<file path="src/rtl/fpu_arbiter.sv">
// rtl/fpu_arbiter.sv - round-robin sharing of one free-running fpu adder between two requesters
//
// Two requesters hand operand pairs over valid/ready. One pair at a time is
// driven onto the fpu, held for FPU_CYCLES clocks so the free-running adder
// settles, then the result is captured and returned over the granted
// requester's response channel.
//
// Ports:
//   clock100KHz            system clock, rising edge
//   reset                  synchronous, active-low
//   req{0,1}_valid/ready   operand handshake; req{0,1}_a/_b operands
//   rsp{0,1}_valid/ready   result handshake; rsp{0,1}_data/_status result
//   fpu_op_a/_b            operands to the fpu, held across the settle window
//   fpu_data_in/status_in  fpu result
//   busy                   any state other than IDLE
//   grant_id               requester owning the fpu, valid while busy
//   ops_done               completed transactions, wraps
module fpu_arbiter #(
  parameter int FPU_CYCLES = 64,
  parameter int CNT_W      = 16
) (
  input  logic             clock100KHz,
  input  logic             reset,
  input  logic             req0_valid,
  output logic             req0_ready,
  input  logic [31:0]      req0_a,
  input  logic [31:0]      req0_b,
  input  logic             req1_valid,
  output logic             req1_ready,
  input  logic [31:0]      req1_a,
  input  logic [31:0]      req1_b,
  output logic             rsp0_valid,
  input  logic             rsp0_ready,
  output logic [31:0]      rsp0_data,
  output logic [3:0]       rsp0_status,
  output logic             rsp1_valid,
  input  logic             rsp1_ready,
  output logic [31:0]      rsp1_data,
  output logic [3:0]       rsp1_status,
  output logic [31:0]      fpu_op_a,
  output logic [31:0]      fpu_op_b,
  input  logic [31:0]      fpu_data_in,
  input  logic [3:0]       fpu_status_in,
  output logic             busy,
  output logic             grant_id,
  output logic [CNT_W-1:0] ops_done
);

  typedef enum logic [1:0] {S_IDLE, S_WAIT, S_CAPTURE, S_RESPOND} state_t;

  localparam logic [7:0] LP_LOAD = 8'(FPU_CYCLES - 1);

  state_t           r_state;
  logic [7:0]       r_cnt;
  logic             r_rr;
  logic             r_grant;
  logic [31:0]      r_op_a;
  logic [31:0]      r_op_b;
  logic             r_rsp0_valid;
  logic             r_rsp1_valid;
  logic [31:0]      r_rsp0_data;
  logic [31:0]      r_rsp1_data;
  logic [3:0]       r_rsp0_status;
  logic [3:0]       r_rsp1_status;
  logic [CNT_W-1:0] r_ops;

  logic w_idle;
  logic w_grant;
  logic w_accept;
  logic w_rsp_ready;

  // Contention goes to the round-robin pointer; a lone request wins outright.
  assign w_grant     = (req0_valid && req1_valid) ? r_rr : req1_valid;
  // Readies are gated by reset so nothing looks accepted while reset is held.
  assign w_idle      = (r_state == S_IDLE) && reset;
  assign req0_ready  = w_idle && req0_valid && !w_grant;
  assign req1_ready  = w_idle && req1_valid && w_grant;
  assign w_accept    = req0_ready || req1_ready;
  assign w_rsp_ready = r_grant ? rsp1_ready : rsp0_ready;

  always_ff @(posedge clock100KHz) begin
    if (!reset) begin
      r_state       <= S_IDLE;
      r_cnt         <= '0;
      r_rr          <= 1'b0;
      r_grant       <= 1'b0;
      r_op_a        <= '0;
      r_op_b        <= '0;
      r_rsp0_valid  <= 1'b0;
      r_rsp1_valid  <= 1'b0;
      r_rsp0_data   <= '0;
      r_rsp1_data   <= '0;
      r_rsp0_status <= '0;
      r_rsp1_status <= '0;
      r_ops         <= '0;
    end else begin
      case (r_state)
        S_IDLE: begin
          if (w_accept) begin
            r_op_a  <= w_grant ? req1_a : req0_a;
            r_op_b  <= w_grant ? req1_b : req0_b;
            r_grant <= w_grant;
            r_cnt   <= LP_LOAD;
            r_state <= S_WAIT;
          end
        end
        S_WAIT: begin
          // Operands stay put; the fpu result is only trusted after the window.
          if (r_cnt == 8'd0) begin
            r_state <= S_CAPTURE;
          end else begin
            r_cnt <= r_cnt - 8'd1;
          end
        end
        S_CAPTURE: begin
          if (r_grant) begin
            r_rsp1_data   <= fpu_data_in;
            r_rsp1_status <= fpu_status_in;
            r_rsp1_valid  <= 1'b1;
          end else begin
            r_rsp0_data   <= fpu_data_in;
            r_rsp0_status <= fpu_status_in;
            r_rsp0_valid  <= 1'b1;
          end
          r_state <= S_RESPOND;
        end
        S_RESPOND: begin
          if (w_rsp_ready) begin
            if (r_grant) r_rsp1_valid <= 1'b0;
            else         r_rsp0_valid <= 1'b0;
            r_ops   <= r_ops + 1'b1;
            // Pointer moves only on completion so the loser gets the next turn.
            r_rr    <= ~r_grant;
            r_state <= S_IDLE;
          end
        end
        default: r_state <= S_IDLE;
      endcase
    end
  end

  assign fpu_op_a    = r_op_a;
  assign fpu_op_b    = r_op_b;
  assign rsp0_valid  = r_rsp0_valid;
  assign rsp1_valid  = r_rsp1_valid;
  assign rsp0_data   = r_rsp0_data;
  assign rsp1_data   = r_rsp1_data;
  assign rsp0_status = r_rsp0_status;
  assign rsp1_status = r_rsp1_status;
  assign busy        = (r_state != S_IDLE);
  assign grant_id    = r_grant;
  assign ops_done    = r_ops;

endmodule

</file>
<file path="config.mk">
export PLATFORM = ihp-sg13g2
export DESIGN_NAME = fpu_arbiter
export DESIGN_NICKNAME = d
export VERILOG_FILES = /design/src/rtl/fpu_arbiter.sv
export SDC_FILE = /design/constraint.sdc
export NUM_CORES = 1
export LEC_CHECK = 0
export BUFFER_PORTS_ARGS = -buffer_cell sg13g2_buf_1
export CORE_MARGIN = 25
export CORE_UTILIZATION = 53
export CTS_BUF_LIST = sg13g2_buf_2 sg13g2_buf_4 sg13g2_buf_8
export DETAILED_ROUTE_END_ITERATION = 8
export GPL_TIMING_DRIVEN = 0
export MAX_ROUTING_LAYER = Metal4
export PLACE_DENSITY = 0.84
export SETUP_SLACK_MARGIN = 0.4
export SYNTH_ARGS = -nofsm -noshare
export SYNTH_HDL_FRONTEND = slang
export SYNTH_SLANG_ARGS = --single-unit
</file>
<file path="constraint.sdc">
create_clock -name clock100KHz -period 1.4 [get_ports clock100KHz]
set_input_delay 0.14 -clock clock100KHz [delete_from_list [all_inputs] [get_ports clock100KHz]]
set_output_delay 0.14 -clock clock100KHz [all_outputs]
set_load 0.01 [all_outputs]
</file>
Yosys cells after proc, flatten, opt, wreduce, memory -nomap -nowiden:

Cells that the tools add are included.

* output and inout port bits: 158
* register bits: 166
* input port bits: 170
* logic and storage cells: 67

* reductions and logical operators: 21
* add/subtract/negate cells: 2
* equality and inequality tests: 11
* bitwise gates (word level): 1
* mux-type cells: 19

Operators with widths (number)
* $mux W32: 2
* $add A16 B1 Y16 const B: 1
* $mux W8: 2
* $ne A2 B2 Y1 const B: 8
* $pmux W8 S2: 1
* $logic_not A8 Y1: 1
* $mux W1: 8
* $pmux W2 S4: 1
* $reduce_and A2 Y1: 4
* $reduce_and A4 Y1: 2
* $sub A8 B1 Y8 const B: 1
* $logic_and A1 B1 Y1: 6
* $mux W2: 3
* $reduce_and A3 Y1: 2
* $reduce_bool A2 Y1: 3
* $eq A2 B2 Y1 const B: 2
* $pmux W1 S2: 2
* $eq A2 B1 Y1 const B: 1
* $logic_not A2 Y1: 1
* $logic_not A1 Y1: 1
* $logic_or A1 B1 Y1: 1
* $not A1 Y1: 1

Logic depth before layout (Yosys ltp):

Gate-level depths: netlist of run 1.

* depth after elaboration: 7
* depth in mapped cells: 8
* mapped depth without buffers: 4

Worst setup path before layout of run 1:

No wires, ideal clock.

* path type: register -> register
* start: register r_ops[4] (netlist: ops_done[4])
* end: register r_ops[11] (netlist: ops_done[11])
* library setup time: 0.122 ns
* slack: 0.269 ns
* period minus slack after synthesis: 1.131 ns
* stages on the path, launching flop included: 6
* path buffers: 1
* required time: 1.278 ns
* arrival time: 1.010 ns
* cell sequence: dfrbpq_1 and4_1 buf_4 nand4_1 nor3_1 mux2_1

* cells in the longest elaborated chain, start to end: 1

Ends and longest elaborated chain
* start, declared: RTL line 65 `logic [CNT_W-1:0] r_ops;`
* start signal, assigned: RTL line 131 `r_ops <= r_ops + 1'b1;`
* $add A16 B1 Y16: RTL line 131

No other way between the ends.
A chain may end at the register's enable or synchronous reset.

Worst setup path after layout of run 1:

* start: register r_rr
* end: register r_op_a[24] (netlist: fpu_op_a[24])

* cells in the longest elaborated chain, start to end: 5
* elaborated cells between the ends (all ways): 7
* classes of those cells: mux (2); reduce/logical (5)

Ends and longest elaborated chain
* start, declared: RTL line 55 `logic r_rr;`
* start signal, assigned: RTL line 133 `r_rr <= ~r_grant;`
* $mux W1 *: RTL line 73 `assign w_grant = (req0_valid && req1_valid) ? r_rr : req1_valid;`
* $logic_not A1 Y1: RTL line 76 `assign req0_ready = w_idle && req0_valid && !w_grant;`
* $logic_and A1 B1 Y1: RTL line 76
* $logic_or A1 B1 Y1: RTL line 78 `assign w_accept = req0_ready || req1_ready;`
* $reduce_and A2 Y1 (no line)
* end signal, assigned: RTL line 100 `r_op_a <= w_grant ? req1_a : req0_a;`
* end, declared: RTL line 57 `logic [31:0] r_op_a;`

Every way passes the cells marked *; elsewhere a longest branch is shown, timed or not.

==> results.py, run 1 <==
metrics = {
    "outcome": {
        "status": "finished, violations left",
        "violations": "fanout limit, setup timing",
    },
    "clocking": {
        "cts_tree": "done",
        "clock_latency_ps": 310,
        "cts_max_path_buffers": 3,
        "cts_sinks": 166,
        "cts_made_buffers": 49,
        "clk_pin_slew_ps": 30,
        "clockRootBuffer": "buf_8",
        "htreeDepth": 5,
    },
    "setup_path": {
        "slowest_stage": "dfrbpq_2",
        "r2r_start": "r_rr",
        "path_cells": "nand2b_1 -> buf_2 -> buf_8 -> buf_16 -> buf_1 -> buf_8 -> buf_8 -> buf_4 -> and3_1 -> nor3_2 -> nor3_1",
        "path_delay_family": "buffers and inverters",
        "path_buf_inv": 7,
        "cp.depth": 11,
        "max_stage_delay_ps": 180,
        "critPathKind": "reg -> reg",
        "r2r_cells": 11,
        "required_ps": 1540,
        "crit_fanout": 8,
        "cp.arrival_ps": 1660,
        "cp-end-kind": "flip-flop",
        "startpoint": "r_rr",
        "cp_common_cell": "buf_8",
        "startpoint_type": "flip-flop",
    },
    "cells_and_area": {
        "multi_input_area_mm2": 0.00744,
        "most-common-layout-cells": "409 x buf_1, 166 x tiehi, 160 x dfrbpq_1",
        "final_common_cell": "buf_1",
        "finalNetCount": 1868,
        "fillerInstances": 657,
        "diodes": 0,
        "regArea_mm2": 0.00814,
        "drive_gt1_frac": 0.248,
        "area_growth_syn_to_layout_pct": 66.0,
    },
    "timing": {
        "rsz0062_at_grt": "true",
        "worst_slew_pin_slew_ps": 315,
        "fin_skew_ps": 9.00,
        "drv_fanout": 1,
        "finalMaxSlewViolations": 0,
        "hold_slack_ps": 31.0,
        "finalCritPeriodShare": 1.08,
        "max_slew_margin": 0.874,
        "fin_crit_ps": 1520,
        "hold_violations": 0,
        "setup_viol": 7,
        "layout_setup_ws_ps": -117,
        "clock.fmax_ghz": 0.659,
    },
    "grt": {
        "grt_antenna_before_repair": 0,
        "grt_pass1_vias": 10600,
        "grt.total_usage": 0.228,
        "grt_max_degree": 17,
        "grt_pass1_wl_um": 88400,
        "grt_overflow": 0,
    },
    "die": {
        "floorplan.initialDensity": 0.548,
        "die_area_mm2": 0.0491,
        "dieWidth_um": 221,
        "die_h_um": 221,
        "rows": 44,
        "io_pins": 328,
        "tap_cells": 0,
        "core_area_mm2": 0.0284,
    },
    "drt": {
        "route.layer.metal2.wl_um": 32500,
        "wl_per_cell_um": 42.6,
        "remaining_drc_errors": 0,
        "routed-wl-metal3_um": 26900,
        "routed_wl_um": 72400,
        "wl_metal4_um": 13100,
        "dr_total_vias": 11800,
        "drt_iter0_markers": 1520,
        "vias_per_cell": 6.91,
        "detailedRoute.firstPassIterationCount": 5,
        "antenna_left": 0,
    },
    "synth": {
        "synth_cells": 1003,
        "yosysWarnings": 1,
        "synth.distinct_cells": 30,
        "netlist_area_mm2": 0.0156,
        "ys_seq_area_frac": 0.522,
        "ys_ff_latch": 166,
        "synth.avg_cell_area_um2": 15.5,
    },
    "place": {
        "gp_congestion": 0.759,
        "dpl.hpwl_um": 37000,
        "port_buffers": 325,
    },
    "power_and_ir_drop": {
        "vdd_drop_max_mv": 6.75,
        "p_leak_uw": 0.466,
        "power_density_mw_per_mm2": 571,
        "totalPowerFinal_uw": 14800,
    },
    "hold_path": {
        "min_from": "fpu_data_in[31]",
        "hp-class": "in -> reg",
        "holdPathStages": 3,
    },
    "flow_run": {
        "maxCapViolations": 0,
    },
}
final timing paths:
| check | end | slack (ps) |
|---|---|---|
| setup / recovery | fpu_op_a[24] | -120 |
| hold / removal | rsp0_data[31] | 30 |
| setup reg to reg | fpu_op_a[24] | -120 |
| hold reg to reg | rsp0_data[6] | 310 |
final cells by class:
class,instances,share of cell area
Sequential cell,166,0.315
Multi-Input combinational cell,669,0.287
Clock inverter,6,0.00126
Tie cell,166,0.0466
Buffer,92,0.0728
Timing Repair Buffer,479,0.216
Inverter,75,0.0166
Clock buffer,49,0.0447
where the power goes:
group	switching (µW)	internal, µW
sequential	189	6920
combinational	1690	1680
clock	1700	2580
total	3590	11200
kinds of logic (layout without fill, tap and decap cells):
| kind of cell | count (synthesis) | in the layout | synth area share |
|---|---|---|---|
| AO/OA/AOI/OAI | 169 | 169 | 0.100 |
| XOR/XNOR | 6 | 6 | 0.00559 |
| buffers and inverters | 167 | 701 | 0.0786 |
| flip-flops | 166 | 166 | 0.522 |
| multiplexers | 7 | 7 | 0.00815 |
| other | 1 | 166 | 0.000466 |
| AND/OR/NAND/NOR | 487 | 487 | 0.285 |
stage by stage:
| stage | TNS [ps] | util | instances | setup slack [ps] | area [µm²] |
|---|---|---|---|---|---|
| detailed placement | -7930 | 0.694 | 1572 | -279 | 19700 |
| global route | -662 | 0.910 | 1702 | -140 | 25900 |
| global placement | 0 | 0.674 | 1493 | 81.3 | 19200 |
| floorplan | 0 | - | 1168 | 302 | 16800 |
| CTS | -1.75 | 0.886 | 1687 | -1.75 | 25200 |
| finish | -288 | 0.910 | 1702 | -117 | 25900 |
what timing repair did:
item	CTS	global route
setup buffers	58	14
gates resized for setup	434	91
hold buffers	2	1
endpoints found under the setup margin	167	169
hold endpoints to repair	2	1
pin swaps	100	37
sequential cells by signal, indices dropped and copies added (netlist names), 2 cells and up:
signal       count
rsp1_data       32
ops_done        16
fpu_op_a        32
r_state          2
rsp1_status      4
rsp0_status      4
fpu_op_b        32
r_cnt            8
rsp0_data       32
cells in the mapped netlist (all sizes together):
| cell | n | share of area |
|---|---|---|
| and3 | 66 | 0.054 |
| nor2 | 85 | 0.040 |
| or3 | 8 | 0.0065 |
| a221oi | 3 | 0.0028 |
| mux2 | 7 | 0.0081 |
| tiehi | 1 | 0.00047 |
| a21o | 2 | 0.0016 |
| nor3 | 141 | 0.083 |
| and2 | 4 | 0.0023 |
| a21oi | 152 | 0.088 |
| inv | 75 | 0.026 |
| or2 | 3 | 0.0017 |
| a22oi | 2 | 0.0014 |
| and4 | 3 | 0.0028 |
| nand3b | 1 | 0.00081 |
| nand2 | 79 | 0.037 |
| nor4 | 1 | 0.0014 |
| o21ai | 10 | 0.0058 |
| nand4 | 8 | 0.0056 |
| xor2 | 6 | 0.0056 |
| dfrbpq | 166 | 0.52 |
| buf | 92 | 0.052 |
| nand3 | 11 | 0.0064 |
| nand2b | 75 | 0.044 |
| nor2b | 2 | 0.0012 |
worst register-to-register path, delay by kind of cell (launching register included):
family	cells	stage delay [ps]
and+or+nand+nor	4	480
DFF	1	180
buffers and inverters	7	700
metal layers:
layer	share of wire	global-route usage	up-vias
Metal1	-	-	4716
Metal2	0.45	0.430	5711
Metal3	0.37	0.217	1326
Metal4	0.18	0.0399	0
Metal5	0	-	-
No activity file was read; power rests on OpenSTA's default activity.
==> run 2, diff against run 1 <==
- RECOVER_POWER: not set -> 50
- REMOVE_ABC_BUFFERS: not set -> 1
==> results.py, run 2 (same netlist as run 1, synthesis figures left out) <==
metrics = {
    "outcome": {
        "status": "finished, violations left",
        "violations": "fanout limit",
    },
    "grt": {
        "grt.total_usage": 0.184,
        "grt_pass1_vias": 9519,
        "grt_pass1_wl_um": 73000,
        "grt_overflow": 0,
        "grt_max_degree": 17,
        "grt_antenna_before_repair": 0,
    },
    "drt": {
        "remaining_drc_errors": 0,
        "drt_iter0_markers": 1341,
        "vias_per_cell": 6.66,
        "detailedRoute.firstPassIterationCount": 5,
        "routed_wl_um": 66600,
        "dr_total_vias": 11200,
        "wl_per_cell_um": 39.6,
        "antenna_left": 0,
    },
    "cells_and_area": {
        "finalNetCount": 1848,
        "most-common-layout-cells": "406 x buf_1, 166 x tiehi, 162 x dfrbpq_1",
        "final_common_cell": "buf_1",
        "area_growth_syn_to_layout_pct": 65.4,
        "drive_gt1_frac": 0.275,
        "fin_cells": 1682,
        "diodes": 0,
        "final_cell_area_mm2": 0.0258,
    },
    "timing": {
        "fin_skew_ps": 11.4,
        "rsz0062_at_grt": "true",
        "hold_violations": 0,
        "setup_viol": 0,
        "clock.fmax_ghz": 0.748,
        "finalCritPeriodShare": 0.955,
        "max_slew_margin": 0.881,
        "fin_setup_tns_ps": 0,
        "worst_slew_pin_slew_ps": 299,
        "drv_fanout": 1,
        "finalMaxSlewViolations": 0,
        "hold_slack_ps": 27.9,
        "fin_crit_ps": 1340,
    },
    "clocking": {
        "clockRootBuffer": "buf_8",
        "clk_pin_slew_ps": 30,
        "cts_made_buffers": 49,
        "cts_max_path_buffers": 3,
        "htreeDepth": 5,
        "clock_latency_ps": 320,
        "cts_tree": "done",
        "cts_sinks": 166,
    },
    "power_and_ir_drop": {
        "pwr-share-clk": 0.292,
        "seqPwrFrac": 0.489,
        "switchingPower_uw": 3430,
        "p_comb_frac": 0.218,
        "intPower_uw": 11100,
        "vdd_drop_max_mv": 6.89,
        "power_density_mw_per_mm2": 564,
        "p_leak_uw": 0.464,
        "swShare": 0.236,
    },
    "flow_run": {
        "maxCapViolations": 0,
    },
    "place": {
        "port_buffers": 327,
        "placed_cells_incl_taps": 1528,
        "gp_congestion": 0.773,
        "placed_area_mm2": 0.0192,
        "dpl.hpwl_um": 35600,
    },
    "die": {
        "tap_cells": 0,
        "floorplan.initialDensity": 0.548,
        "rows": 44,
        "dieWidth_um": 221,
        "die_area_mm2": 0.0491,
        "die_h_um": 221,
        "core_area_mm2": 0.0284,
        "io_pins": 328,
    },
    "setup_path": {
        "cp-end-kind": "flip-flop",
        "startpoint_type": "flip-flop",
        "required_ps": 1580,
        "crit_fanout": 8,
        "cp.arrival_ps": 1520,
        "critPathKind": "reg -> reg",
    },
    "hold_path": {
        "hp-class": "in -> reg",
    },
}
## run 2: cell count changes in the layout (fill, tap and decap cells not counted), moves of 7 or more
cell	before	now
a21oi_1	110	54
a21oi_2	42	98
nand2_1	49	15
nand2_2	30	64
nor3_1	31	45
nor3_2	110	96
nor2_1	70	83
nor2_2	15	2
buf_8	105	93
buf_2	34	27
## run 2: per-layer routing
metal | track usage | wire [µm] | up-vias
Metal3 | 0.198 | 25900 | 1097
Metal5 | - | 0 | -
Metal2 | 0.342 | 31200 | 5424
Metal1 | - | - | 4676
Metal4 | 0.00777 | 9470 | 0
## run 2: cell type report
cell class / instances / area [µm²]
Fill cell: 678 / 2650
Inverter: 75 / 435
Clock buffer: 49 / 1160
Timing Repair Buffer: 551 / 7100
Clock inverter: 6 / 32.7
Multi-Input combinational cell: 669 / 7700
Tie cell: 166 / 1200
Sequential cell: 166 / 8140
## run 2: repair_timing
item | CTS | global route
gates resized for setup | 335 | 286
endpoints found under the setup margin | 165 | 168
setup buffers | 63 | 31
pin swaps | 67 | 150
hold buffers | 3 | 2
hold endpoints to repair | 4 | 3
## run 2: worst max-delay path, stage by stage (launching register included)
cell and delay, ps:
dfrbpq_2 210, buf_2 100, buf_8 80, inv_8 30
nor3_2 180, buf_2 150, buf_8 90, buf_16 80
buf_16 70, nand2b_1 120, a21oi_2 100
## run 2: worst paths after layout
kind                                 startpoint              to  slack [ps]  depth (start not counted)
worst max-delay path                 r_state[1]  rsp0_status[3]          60                         10
worst min register to register   rsp0_status[2]  rsp0_status[2]         300                          2
worst max register to register       r_state[1]  rsp0_status[3]          60                         10
worst min-delay path            fpu_data_in[10]   rsp1_data[10]          30                          3
## run 2: stage by stage
step                setup slack, ps  utilization  total power, µW
CTS                             138        0.815            13400
finish                         62.5        0.907            14500
floorplan                     -1260            -             8040
detailed placement             -581        0.677             8690
global placement              -3490        0.645             8700
global route                   11.5        0.907            14900
## run 2: power groups by stage
stage	Sequential [µW]	Clock, µW	Combinational, µW
global placement	7110	0	1590
finish	7110	4250	3170
floorplan	7160	0	882
CTS	7070	4030	2340
detailed placement	7120	0	1570
global route	7130	4410	3320
